$ cat config.mk
export PLATFORM = ihp-sg13g2
export DESIGN_NAME = serial_subtractor
export DESIGN_NICKNAME = d
export VERILOG_FILES = /design/src/rtl/serial_subtractor.sv
export SDC_FILE = /design/constraint.sdc
export NUM_CORES = 1
export LEC_CHECK = 0
export ABC_AREA = 1
export BUFFER_PORTS_ARGS = -buffer_cell sg13g2_buf_2
export CORE_ASPECT_RATIO = 0.75
export CORE_UTILIZATION = 50
export CTS_CLUSTER_SIZE = 5
export DETAILED_ROUTE_END_ITERATION = 10
export GPL_TIMING_DRIVEN = 0
export HOLD_SLACK_MARGIN = 0.03
export PLACE_DENSITY = 0.75
export SLEW_MARGIN = 0
export SYNTH_ARGS = -nofsm -noshare
export SYNTH_HDL_FRONTEND = slang
export SYNTH_SLANG_ARGS = --single-unit
$ cat constraint.sdc
create_clock -name clk -period 2.3 [get_ports clk]
set_input_delay 0.345 -clock clk [delete_from_list [all_inputs] [get_ports clk]]
set_output_delay 0.345 -clock clk [all_outputs]
set_load 0.02 [all_outputs]
$ cat src/rtl/serial_subtractor.sv
// Bit-serial unsigned subtractor: a - b, LSB first, one full-subtractor cell per clock.
// Optional macro SERIAL_SUB_ADD_EN adds the in_add port, which selects a + b (carry-out on borrow).
module serial_subtractor #(
    parameter int WIDTH = 8
) (
    input  logic             clk,
    input  logic             rst,
    input  logic             in_valid,
    output logic             in_ready,
    input  logic [WIDTH-1:0] a,
    input  logic [WIDTH-1:0] b,
`ifdef SERIAL_SUB_ADD_EN
    input  logic             in_add,
`endif
    output logic             out_valid,
    input  logic             out_ready,
    output logic [WIDTH-1:0] diff,
    output logic             borrow,
    output logic             busy
);

    localparam int CW = $clog2(WIDTH + 1);

    typedef enum logic [1:0] {
        S_IDLE,
        S_SHIFT,
        S_DONE
    } state_t;

    state_t           r_state;
    state_t           w_state_next;
    logic [WIDTH-1:0] r_a;
    logic [WIDTH-1:0] r_b;
    logic [WIDTH-1:0] r_diff;
    logic             r_br;
    logic             r_borrow;
    logic [CW-1:0]    r_cnt;
    logic             w_accept;
    logic             w_last;
    logic             w_add;
    logic             w_a0;
    logic             w_b0;
    logic             w_d;
    logic             w_br_next;
    logic [WIDTH-1:0] w_diff_shift;

`ifdef SERIAL_SUB_ADD_EN
    logic r_add;
    assign w_add = r_add;
`else
    assign w_add = 1'b0;
`endif

    assign in_ready  = (r_state == S_IDLE);
    assign out_valid = (r_state == S_DONE);
    assign busy      = (r_state != S_IDLE);
    assign diff      = r_diff;
    assign borrow    = r_borrow;
    assign w_accept  = in_valid && (r_state == S_IDLE);
    assign w_last    = (r_cnt == CW'(WIDTH - 1));

    // One cell serves both modes: the sum bit is identical, only the carry/borrow term differs.
    always_comb begin
        w_a0      = r_a[0];
        w_b0      = r_b[0];
        w_d       = w_a0 ^ w_b0 ^ r_br;
        if (w_add) begin
            w_br_next = (w_a0 & w_b0) | (r_br & (w_a0 ^ w_b0));
        end else begin
            w_br_next = (~w_a0 & w_b0) | (~(w_a0 ^ w_b0) & r_br);
        end
        w_diff_shift            = r_diff >> 1;
        w_diff_shift[WIDTH-1]   = w_d;
    end

    always_comb begin
        w_state_next = r_state;
        case (r_state)
            S_IDLE:  if (in_valid)  w_state_next = S_SHIFT;
            S_SHIFT: if (w_last)    w_state_next = S_DONE;
            S_DONE:  if (out_ready) w_state_next = S_IDLE;
            default:                w_state_next = S_IDLE;
        endcase
    end

    always_ff @(posedge clk) begin
        if (rst) begin
            r_state <= S_IDLE;
        end else begin
            r_state <= w_state_next;
        end
    end

    always_ff @(posedge clk) begin
        if (rst) begin
            r_a      <= '0;
            r_b      <= '0;
            r_diff   <= '0;
            r_br     <= 1'b0;
            r_borrow <= 1'b0;
            r_cnt    <= '0;
`ifdef SERIAL_SUB_ADD_EN
            r_add    <= 1'b0;
`endif
        end else if (w_accept) begin
            r_a   <= a;
            r_b   <= b;
            r_br  <= 1'b0;
            r_cnt <= '0;
`ifdef SERIAL_SUB_ADD_EN
            r_add <= in_add;
`endif
        end else if (r_state == S_SHIFT) begin
            r_a    <= r_a >> 1;
            r_b    <= r_b >> 1;
            r_br   <= w_br_next;
            r_diff <= w_diff_shift;
            // Counter parks on the last index rather than wrapping.
            if (w_last) begin
                r_borrow <= w_br_next;
            end else begin
                r_cnt <= r_cnt + CW'(1);
            end
        end
    end

endmodule

# --- Yosys cells after proc, flatten, opt, wreduce, memory -nomap -nowiden ---
# Index checks and enable logic that the tools add are counted.
op_classes:
  add_sub_neg: 1
  eq_ne: 6
  mux: 8
  bitwise_logic: 9
  reduce_logical: 9
ops:
  columns: ["op", "count"]
  rows:
  - ["two-way mux 8 bit", 4]
  - ["two-way mux 2 bit", 3]
  - ["case mux 2 bit (3 select lines)", 1]
  - ["AND reduction 3 bit", 2]
  - ["adder 4 x 1 -> 4 bit, second input constant", 1]
  - ["== test 4 x 3 -> 1 bit, second input constant", 1]
  - ["inequality test 2 bit, second input constant", 2]
  - ["inverter 1 bit", 4]
  - ["AND reduction 2 bit", 2]
  - ["nonzero test 2 bit", 2]
  - ["AND 1 bit", 2]
  - ["== test 2 x 1 -> 1 bit, second input constant", 1]
  - ["== test 2 bit, second input constant", 1]
  - ["zero test 2 bit", 1]
  - ["inequality test 2 x 1 -> 1 bit, second input constant", 1]
  - ["OR reduction 2 bit", 1]
  - ["bitwise XOR 1 bit", 2]
  - ["logical AND 1 bit", 1]
  - ["OR 1 bit", 1]
totals:
  reg_bits: 32
  input_bits: 20
  output_inout_bits: 12
  elab_cells: 40

# --- Depth between registers and ports, before layout ---
# Gate-level depths: netlist of the first run.
logic_depth:
  word_depth: 4
  ltp_mapped: 7

# --- Worst setup path after synthesis of the first run ---
# OpenSTA, ideal clock, no wires.
synth_timing:
  path_type: "input port to flip-flop"
  startpoint: "input in_valid"
  endpoint: "register r_b[0]"
  setup_time_ns: 0.126
  arrival_ns: 0.877
  required_time_ns: 2.174
  path_slack_ns: 1.297
  stages: 6
  path_buffers: 1
  cell_sequence: "inv_1 -> nor3_2 -> nor2_2 -> buf_4 -> nand2_1 -> a21oi_1"
synth_via:
  elab_chain_len: 2
  elab_cells_between_ends: 3
  cone_classes: "1 x mux; 2 x reduce/logical"
synth_lines:
  columns: ["element", "line_no", "text"]
  rows:
  - ["start, declared", "8", "input logic in_valid,"]
  - ["logical AND 1 bit (*)", "59", "assign w_accept = in_valid && (r_state == S_IDLE);"]
  - ["two-way mux 8 bit or nonzero test 2 bit (tied branches)", null, null]
  - ["end signal, assigned", "115", "r_b <= r_b >> 1;"]
  - ["end, declared", "33", "logic [WIDTH-1:0] r_b;"]
# Every way passes the cells marked *; elsewhere a longest branch is shown, timed or not.
# A chain may end at the register's enable or synchronous reset.

# --- Worst setup path in the final report of the first run ---
layout_timing:
  startpoint: "register r_state[1]"
  endpoint: "register r_b[2]"
layout_via:
  elab_chain_len: 3
  elab_cells_between_ends: 5
  cone_classes: "1 x eq/ne; 1 x mux; 3 x reduce/logical"
layout_lines:
  columns: ["element", "line_no", "text"]
  rows:
  - ["start, declared", "30", "state_t r_state;"]
  - ["start signal, assigned", "90", "r_state <= w_state_next;"]
  - ["zero test 2 bit", "59", null]
  - ["logical AND 1 bit", "59", null]
  - ["two-way mux 8 bit or nonzero test 2 bit (tied branches)", null, null]
# Parallel ways exist; a longest one is shown, timed or not.

==> parameters.txt, run 1 <==
Parameter                              Value

Status
  Status ... finished clean

Final layout
  Nets ... 265
  Antenna diode instance count ... 0
  Layout Area Growth over Synthesis ... 26.3%
  # fillers ... approximately 270
  Share of final-layout standard cells stronger than drive strength 1 ... 0.189

CTS
  Setup Fix Bufs, Post-CTS ... 0
  Bufs on Longest Clock Path ... 2
  Number of CTS-inserted buffers ... 9
  Clock root cell ... sg13g2_buf_4
  TritonCTS clock tree ... done
  Number of hold buffers added after CTS ... 0
  Gates resized, CTS repair ... 0
  TritonCTS Sinks ... 32
  Clock transition time at the flip-flop clock pins of the worst setup and hold paths ... around 40 ps
  H-Tree Depth ... 3
  Clock network latency to the later pin of the worst-skew pair ... ~210 ps

Setup path
  Data arrival time of the critical path ... roughly 1300 ps
  Crit path max fanout ... 8
  Critical Path Start Type ... flip-flop
  Category of the most critical setup path ... reg2reg
  Crit path capture type ... flip-flop
  Required arrival time at the worst endpoint ... 2390 ps

Global routing
  Number of antenna violations at the first check in global routing ... 0
  Via count of the first global-routing pass ... around 1300
  Wire length of the first global-routing pass ... ~8000 um
  Pin count of the biggest net entering global routing ... 9
  Residual overflow from global routing ... 0
  Overall Global Routing Usage ... 0.0629

Place
  IO Port Bufs ... 31
  Final HPWL DP ... around 3900 um
  Worst setup timing slack at the placement stage ... a little under 900 ps
  Routability-driven placement congestion ratio ... between 0.4 and 0.5

Routing
  Number of design-rule violations left by the first detailed-router iteration ... between 80 and 90
  Via density ... approximately 5.3
  Total Metal3 wirelength after detailed routing ... between 2000 and 2500 um
  Detailed-router iteration count before antenna repair ... 4
  Wire length on Metal4 ... 122 um
  Routed wire per std cell ... ~20 um
  Final ANT Viol Nets ... 0
  Detailed-route DRC error count ... 0
  Sum of routed wire segments on Metal2 ... roughly 2700 um
  Highest metal layer with signal wires ... Metal5
  Overall routed net length ... around 4900 um
  Count of vias placed by the detailed router ... approximately 1300

Floorplanning
  Number of placement rows ... 16
  Initial core utilization ... 0.526
  Well-tap cell count ... 0
  Count of pins on the block boundary ... 32
  Horiz. Die Dim ... between 100 and 150 um
  Floorplan die height ... approximately 100 um
  Die Area ... about 12000 sq um
  Placeable core area ... around 5000 sq um

STA
  Post-Route Skew ... about 4 ps
  Maximum clock rate ... approximately 800 MHz
  Final Hold Viols ... 0
  Unrepaired setup endpoints after global routing ... no
  Pins over their fanout limit ... 0
  Post-route setup TNS ... 0 ps
  Worst Max-Slew Pin Slew ... ~180 ps
  Fin crit share ... 0.540
  Setup slack after layout ... around 1100 ps
  Final setup viols ... 0
  Number of pins with negative max-slew slack in the final report ... 0
  Slew margin rel. ... 0.930
  Min cycle time layout ... 1240 ps

Worst hold path
  Path category of the worst min-delay check ... reg2reg

Synthesis
  Post-synthesis area per instance ... ~16 sq um
  Post-synth design cell area ... about 2700 sq um
  Synth unique cells ... 19
  Yosys synthesis warning count ... 1
  Cells taking the most area after synthesis ... sg13g2_dfrbpq_1, sg13g2_a21oi_1, sg13g2_nand2_1
  Synth top area share ... 0.586
  Sequential-to-total area share from yosys stat ... 0.586
  Synth area leader ... sg13g2_dfrbpq_1
  Gate Count Post-Synth ... about 160
  Number of synthesized register bits ... 32

Power and ir drop
  PD cells ... about 350 nW/um^2
  Leakage power total ... between 0.1 and 0.15 uW
  IR Drop Worst-Case VDD ... approximately 3.6 mV

Flow run
  Count of max-cap constraint violations ... 0
synth_stat cells:
cell type        instances
sg13g2_o21ai_1           9
sg13g2_nand2b_1          2
sg13g2_nor3_2            1
sg13g2_inv_1            17
sg13g2_buf_2             2
sg13g2_nand3_1           4
sg13g2_dfrbpq_1         32
sg13g2_nor2b_1           2
sg13g2_xnor2_1           2
sg13g2_a21oi_1          28
sg13g2_nand2_1          29
sg13g2_nor2_1           10
sg13g2_nor3_1            1
sg13g2_nor2_2            2
sg13g2_a22oi_1          15
sg13g2_buf_1             4
sg13g2_tiehi             1
sg13g2_xor2_1            1
sg13g2_buf_4             1
critical path: stages (launching register included):
cell	delay, ps
sg13g2_dfrbpq_1	230
sg13g2_nor3_2	70
sg13g2_buf_1	150
sg13g2_nor2_2	180
sg13g2_buf_4	150
sg13g2_buf_1	160
sg13g2_nand2_1	100
sg13g2_a21oi_1	90
cell usage in the layout, fill, tap and decap left out, drive strengths merged:
cell and n:
nand2 29, nor3 2, xor2 1, a21oi 28
buf 56, xnor2 2, dfrbpq 32, nor2b 2
nand3 4, nand2b 2, nor2 12, a22oi 15
inv 17, o21ai 9, tiehi 32
cell type report:
class,instances,area [sq um],share of cell area
sequential,32,1570,0.464
inverter,17,92.5,0.0274
multi-input combinational,106,945,0.280
buffer,7,61.7,0.0183
tie,32,232,0.0688
clock buffer,9,131,0.0387
timing repair buffer,40,347,0.103
final timing paths:
path	from	to	slack (ps)	depth (start not counted)
setup / recovery	r_state[1]	r_b[2]	1060	7
hold / removal	diff[4]	diff[3]	300	2
setup reg to reg	r_state[1]	r_b[2]	1060	7
hold reg to reg	diff[4]	diff[3]	300	2
state kept, by name, summed over array words and instances, names as in the netlist:
name,cells
r_b,8
diff,8
r_br,1
r_a,8
r_cnt,4
r_state,2
borrow,1
routing by layer:
layer   global-route usage  up-vias
Metal1                   -      701
Metal2               0.164      567
Metal3              0.0965       25
Metal4                   0        2
Metal5                   0        -
power breakdown:
group,switching (uW),internal (uW)
logic,69.6,44.2
registers,14.8,795
clock network,123,143
cell families (layout without fill, tap and decap cells):
family	after synthesis	count (layout)	synth area share
buffers and inverters	24	73	0.0577
other	1	32	0.00271
flip-flops	32	32	0.586
AND/OR/NAND/NOR	51	51	0.151
AO/OA/AOI/OAI	52	52	0.186
XOR/XNOR	3	3	0.0163
stage by stage:
stage          hold WS (ps)   util  std cells  total power (uW)  instance area [sq um]
2_1_floorplan           266      -        194               883                   2900
3_3_place_gp            281  0.626        225               920                   3180
3_5_place_dp            288  0.639        234               930                   3250
4_1_cts                 299  0.665        243              1200                   3380
5_1_grt                 304  0.665        243              1230                   3380
6_report                304  0.665        243              1190                   3380
Power figures use the tool's default switching activity.
==> run 2: changes to the inputs <==
--- a/config.mk
+++ b/config.mk
@@ -8,12 +8,12 @@
 export ABC_AREA = 1
 export BUFFER_PORTS_ARGS = -buffer_cell sg13g2_buf_2
 export CORE_ASPECT_RATIO = 0.75
-export CORE_UTILIZATION = 50
+export CORE_UTILIZATION = 49
 export CTS_CLUSTER_SIZE = 5
 export DETAILED_ROUTE_END_ITERATION = 10
 export GPL_TIMING_DRIVEN = 0
 export HOLD_SLACK_MARGIN = 0.03
-export PLACE_DENSITY = 0.75
+export PLACE_DENSITY = 0.77
 export SLEW_MARGIN = 0
 export SYNTH_ARGS = -nofsm -noshare
 export SYNTH_HDL_FRONTEND = slang
==> constraint.sdc (replaced) <==
create_clock -name clk -period 1.1 [get_ports clk]
set_input_delay 0.165 -clock clk [delete_from_list [all_inputs] [get_ports clk]]
set_output_delay 0.165 -clock clk [all_outputs]
set_load 0.02 [all_outputs]
==> run 2 against run 1 <==
  * Die area rose by 1.4%
  * Final cell count grew 0.41%
  * First-iteration DRC count is 1.2% lower
  * Clock power up 110%
  * Fmax up 23%
  * Worst hold slack got worse by 180 ps
  * Critical path type unchanged
  * Largest power group unchanged
==> parameters.txt, run 2 (synthesized netlist as in run 1, its figures left out) <==
Parameter                              Value

Global routing
  Wire length of the first global-routing pass ... around 7500 um
  Number of antenna violations at the first check in global routing ... 0
  Via count of the first global-routing pass ... approximately 1400
  Overall Global Routing Usage ... 0.0596
  Pin count of the biggest net entering global routing ... 9
  Residual overflow from global routing ... 0

STA
  Maximum clock rate ... between 900 and 1000 MHz
  Worst Max-Slew Pin Slew ... roughly 170 ps
  Number of pins with negative max-slew slack in the final report ... 0
  Final Hold Viols ... 0
  Final setup viols ... 0
  Setup slack after layout ... between 80 and 90 ps
  Fin crit share ... 0.921
  Post-Route Skew ... around 3.2 ps
  Unrepaired setup endpoints after global routing ... no
  Pins over their fanout limit ... 0
  Min cycle time layout ... 1010 ps
  Slew margin rel. ... 0.933

Setup path
  Cell family contributing the most delay on the critical path ... buffers and inverters
  CP Cell Sequence ... inv_1 > nor2_2 > buf_1 > buf_2 > a22oi_1 > a21oi_1
  Source of the critical timing path ... r_state[0]
  Worst path max stage delay ... between 200 and 250 ps
  Number of cells traversed by the worst register-to-register path ... 6
  Data arrival time of the critical path ... about 1100 ps
  Category of the most critical setup path ... reg2reg
  Crit-path slowest cell ... sg13g2_dfrbpq_1
  Critical Path Start Type ... flip-flop
  CP bufs+invs ... 3
  Endpoint of the most critical register-to-register path ... r_a[2]
  Critical Path Stages ... 6
  Crit path max fanout ... 8
  Crit path capture type ... flip-flop
  Required arrival time at the worst endpoint ... approximately 1200 ps
  Slack of the worst reg-to-reg path ... between 80 and 90 ps
  Worst setup path end ... r_a[2]
  Crit Reg-Reg Startpoint ... r_state[0]

Final layout
  Top library cells by usage in the layout, fill and taps aside ... sg13g2_buf_2, sg13g2_dfrbpq_1, sg13g2_tiehi
  # fillers ... between 200 and 300
  Layout Area Growth over Synthesis ... 27.6%
  Antenna diode instance count ... 0
  Share of final-layout standard cells stronger than drive strength 1 ... 0.209
  Commonest non-fill, non-tap cell in the layout ... sg13g2_buf_2
  Multi-input combinational cell area ... approximately 950 sq um
  Nets ... between 200 and 300
  Sequential cell area ... about 1600 sq um

CTS
  Bufs on Longest Clock Path ... 2
  TritonCTS clock tree ... done
  TritonCTS Sinks ... 32
  Clock root cell ... sg13g2_buf_4
  Clock network latency to the later pin of the worst-skew pair ... ~220 ps
  Number of CTS-inserted buffers ... 9
  Clock transition time at the flip-flop clock pins of the worst setup and hold paths ... 40 ps
  H-Tree Depth ... 3

Routing
  Number of design-rule violations left by the first detailed-router iteration ... 85
  Sum of routed wire segments on Metal2 ... ~2500 um
  Via density ... around 5.3
  Detailed-route DRC error count ... 0
  Highest metal layer with signal wires ... Metal4
  Routed wire per std cell ... ~19 um
  Overall routed net length ... between 4000 and 5000 um
  Detailed-router iteration count before antenna repair ... 4
  Count of vias placed by the detailed router ... between 1000 and 1500
  Final ANT Viol Nets ... 0
  Total Metal3 wirelength after detailed routing ... 2070 um
  Wire length on Metal4 ... a little over 50 um

Floorplanning
  Well-tap cell count ... 0
  Count of pins on the block boundary ... 32
  Placeable core area ... 5140 sq um
  Floorplan die height ... approximately 99 um
  Initial core utilization ... 0.520
  Horiz. Die Dim ... 120 um
  Number of placement rows ... 16
  Die Area ... between 10000 and 15000 sq um

Flow run
  Count of max-cap constraint violations ... 0

Place
  Final HPWL DP ... 3640 um
  Routability-driven placement congestion ratio ... about 0.47
  IO Port Bufs ... 31
  Worst setup timing slack at the placement stage ... -166 ps

Power and ir drop
  Leakage power total ... between 0.1 and 0.15 uW
  IR Drop Worst-Case VDD ... between 4 and 5 mV
  Tot Pwr ... roughly 2500 uW
  PD cells ... 731 nW/um^2

Status
  Status ... finished clean

Worst hold path
  Path category of the worst min-delay check ... in2reg
run 2: changes by cell type in the layout (fill, tap and decap cells not counted):
cell / previous run / this run
sg13g2_buf_1: 13 / 9
sg13g2_buf_2: 33 / 36
sg13g2_buf_4: 10 / 11
sg13g2_buf_8: 0 / 1
run 2: power breakdown:
group | internal [uW] | switching (uW)
clock network | 298 | 258
registers | 1660 | 29.5
logic | 102 | 143
run 2: area by class of cell:
cell class | count | area share
Buffer | 7 | 0.0181
Clock buffer | 9 | 0.0383
Inverter | 17 | 0.0271
Multi-Input combinational cell | 106 | 0.277
Sequential cell | 32 | 0.459
Tie cell | 32 | 0.0680
Timing Repair Buffer | 41 | 0.112
run 2: worst register-to-register path, delay by kind of cell, from the launching register on:
family | cells | stage delay [ps]
flops | 1 | 210
compound gates | 2 | 180
buf+inv | 3 | 340
simple gates | 1 | 150
run 2: metal layers:
layer,vias up,global-route usage
Metal5,-,0
Metal4,0,0
Metal3,11,0.0972
Metal2,570,0.148
Metal1,706,-
run 2: worst min-delay path by stage:
| stage | startpoint | end | cells after the start |
|---|---|---|---|
| 2_1_floorplan | r_cnt[3] | r_cnt[3] | 2 |
| 3_3_place_gp | r_cnt[3] | r_cnt[3] | 2 |
| 3_5_place_dp | r_cnt[3] | r_cnt[3] | 2 |
| 4_1_cts | b[7] | r_b[7] | 3 |
| 5_1_grt | a[7] | r_a[7] | 3 |
| 6_report | b[7] | r_b[7] | 3 |
run 2: timing repair:
| item | CTS | global route |
|---|---|---|
| pin swaps | 1 | 1 |
| hold endpoints to repair | 0 | 0 |
| setup buffers | 1 | 0 |
| setup endpoints to repair | 9 | 16 |
| hold buffers | 0 | 0 |
| resized for setup | 2 | 6 |
run 2: metrics by stage:
stage | std cells | setup TNS [ps] | instance area, sq um | hold WS, ps | utilization
2_1_floorplan | 194 | 0 | 2900 | 266 | -
3_3_place_gp | 225 | 0 | 3180 | 284 | 0.619
3_5_place_dp | 234 | -1130 | 3250 | 283 | 0.632
4_1_cts | 244 | 0 | 3390 | 120 | 0.659
5_1_grt | 244 | 0 | 3410 | 115 | 0.664
6_report | 244 | 0 | 3410 | 126 | 0.664
==> run 3: changes to the inputs <==
--- a/config.mk
+++ b/config.mk
@@ -14,6 +14,7 @@
 export GPL_TIMING_DRIVEN = 0
 export HOLD_SLACK_MARGIN = 0.03
 export PLACE_DENSITY = 0.77
+export SETUP_SLACK_MARGIN = 0.02
 export SLEW_MARGIN = 0
 export SYNTH_ARGS = -nofsm -noshare
 export SYNTH_HDL_FRONTEND = slang
==> constraint.sdc (replaced) <==
create_clock -name clk -period 1.1 [get_ports clk]
set_input_delay 0.22 -clock clk [delete_from_list [all_inputs] [get_ports clk]]
set_output_delay 0.22 -clock clk [all_outputs]
set_load 0.02 [all_outputs]
==> run 3 against run 2 <==
  * Power increased by 0.22%
  * Combinational power about the same
  * Clock skew about the same
  * Worst hold slack improved by 53 ps
  * Worst setup slack improved by 31 ps
  * Clock power about the same
  * Non-clock buffer count increased by 2
  * Final cell count increased by 0.82%
  * Critical path depth unchanged
  * Fmax increased by 3.1%
  * Die area unchanged
  * Critical endpoint is now r_b[3]
  * Largest power group unchanged
==> parameters.txt, run 3 (synthesized netlist as in run 1, its figures left out) <==
Parameter                              Value

Setup path
  Crit path max fanout ... 8
  Data arrival time of the critical path ... 1070 ps
  Critical Path Start Type ... flip-flop
  Crit path capture type ... flip-flop
  Required arrival time at the worst endpoint ... between 1000 and 1500 ps
  Number of cells traversed by the worst register-to-register path ... 6
  Category of the most critical setup path ... reg2reg

CTS
  Clock transition time at the flip-flop clock pins of the worst setup and hold paths ... about 40 ps
  H-Tree Depth ... 3
  Bufs on Longest Clock Path ... 2
  Number of CTS-inserted buffers ... 9
  Clock root cell ... sg13g2_buf_4
  Number of hold buffers added after CTS ... 0
  Clock network latency to the later pin of the worst-skew pair ... about 220 ps
  TritonCTS clock tree ... done
  TritonCTS Sinks ... 32

Final layout
  Top library cells by usage in the layout, fill and taps aside ... sg13g2_buf_2, sg13g2_dfrbpq_1, sg13g2_tiehi
  Commonest non-fill, non-tap cell in the layout ... sg13g2_buf_2
  Share of final-layout standard cells stronger than drive strength 1 ... 0.215
  Final cell utilization of the core ... 0.667
  Nets ... roughly 270
  Layout Area Growth over Synthesis ... 28.1%
  Antenna diode instance count ... 0

Worst hold path
  Path category of the worst min-delay check ... in2reg
  Depth of the worst hold-timing path ... 3

Floorplanning
  Die Area ... approximately 12000 sq um
  Floorplan die height ... 99.0 um
  Count of pins on the block boundary ... 32
  Horiz. Die Dim ... 120 um
  Initial core utilization ... 0.520
  Well-tap cell count ... 0
  Placeable core area ... slightly above 5000 sq um
  Number of placement rows ... 16

Power and ir drop
  Total net switching power ... approximately 430 uW
  Tot Pwr ... roughly 2500 uW
  Cell Int Power ... just over 2000 uW
  Switching share of power ... 0.174
  Part of the total power dissipated in combinational logic ... 0.100
  Part of the total power dissipated in sequential elements ... 0.677
  Clock power frac ... 0.223
  PD cells ... 730 nW/um^2
  Leakage power total ... around 0.12 uW
  IR Drop Worst-Case VDD ... ~4.3 mV

Place
  IO Port Bufs ... 31
  Routability-driven placement congestion ratio ... approximately 0.47
  Final HPWL DP ... 3640 um

STA
  Hold Worst Slack ... about 180 ps
  Post-route setup TNS ... 0 ps
  Final Hold Viols ... 0
  Pins over their fanout limit ... 0
  Post-Route Skew ... between 3 and 4 ps
  Number of pins with negative max-slew slack in the final report ... 0
  Worst Max-Slew Pin Slew ... approximately 160 ps
  Fin crit share ... 0.893
  Slew margin rel. ... 0.935
  Final setup viols ... 0
  Min cycle time layout ... between 900 and 1000 ps
  Maximum clock rate ... 1020 MHz
  Unrepaired setup endpoints after global routing ... no

Routing
  Detailed-route DRC error count ... 0
  Overall routed net length ... 4690 um
  Number of design-rule violations left by the first detailed-router iteration ... 93
  Routed wire per std cell ... approximately 19 um
  Via density ... approximately 5.2
  Final ANT Viol Nets ... 0
  Detailed-router iteration count before antenna repair ... 4
  Count of vias placed by the detailed router ... about 1300

Global routing
  Number of antenna violations at the first check in global routing ... 0
  Residual overflow from global routing ... 0
  Wire length of the first global-routing pass ... 7540 um
  Pin count of the biggest net entering global routing ... 9
  Overall Global Routing Usage ... 0.0596
  Via count of the first global-routing pass ... between 1000 and 1500

Status
  Status ... finished clean

Flow run
  Count of max-cap constraint violations ... 0
==> run 3: cell types whose count changed in the layout (fill, tap and decap cells not counted), sizes merged <==
cell	change
buf	+2
==> run 3: worst max-delay path: stages, from the launching register on <==
cell and delay [ps]:
sg13g2_dfrbpq_1 200, sg13g2_nor3_2 150, sg13g2_buf_8 120, sg13g2_buf_2 90, sg13g2_buf_2 120, sg13g2_a22oi_1 70, sg13g2_a21oi_1 90
==> run 3: what timing repair did <==
action,in CTS,in global routing
resized for setup,3,5
setup buffers,1,2
endpoints found under the setup margin,9,19
pin swaps,1,2
endpoints found under the hold margin,0,0
==> run 3: worst paths after layout <==
| check | startpoint | endpoint | slack [ps] |
|---|---|---|---|
| max | r_state[0] | r_b[3] | 120 |
| min | b[7] | r_b[7] | 180 |
| max reg2reg | r_state[0] | r_b[3] | 120 |
| min reg2reg | r_cnt[3] | r_cnt[3] | 300 |
==> run 3: cell type report <==
| type | count | area, sq um |
|---|---|---|
| repair buffers | 43 | 396 |
| clock buffers | 9 | 131 |
| multi-input cells | 106 | 945 |
| fillers | 257 | 1710 |
| inverters | 17 | 92.5 |
| plain buffers | 7 | 61.7 |
| flip-flops and latches | 32 | 1570 |
| tie cells | 32 | 232 |
==> run 3: layer usage <==
metal   vias up  GRT usage  wire length [um]
Metal5        -          0                11
Metal4        4          0                26
Metal3       12     0.0972              2060
Metal2      562      0.148              2590
Metal1      711          -                 -
==> run 3: through the flow <==
| step | setup slack, ps | std cells | cell area (sq um) |
|---|---|---|---|
| 4_1_cts | 25.2 | 244 | 3390 |
| 5_1_grt | 36.7 | 246 | 3430 |
| 6_report | 117 | 246 | 3430 |
| 2_1_floorplan | 222 | 194 | 2900 |
| 3_3_place_gp | -24.8 | 225 | 3180 |
| 3_5_place_dp | -221 | 234 | 3250 |
==> run 3: power by group through the flow <==
| stage | registers, uW | clock network (uW) | logic (uW) |
|---|---|---|---|
| floorplan | 1720 | 0 | 132 |
| global placement | 1710 | 0 | 219 |
| detailed placement | 1710 | 0 | 233 |
| global route | 1700 | 619 | 281 |
| CTS | 1690 | 573 | 238 |
| finish | 1690 | 558 | 249 |
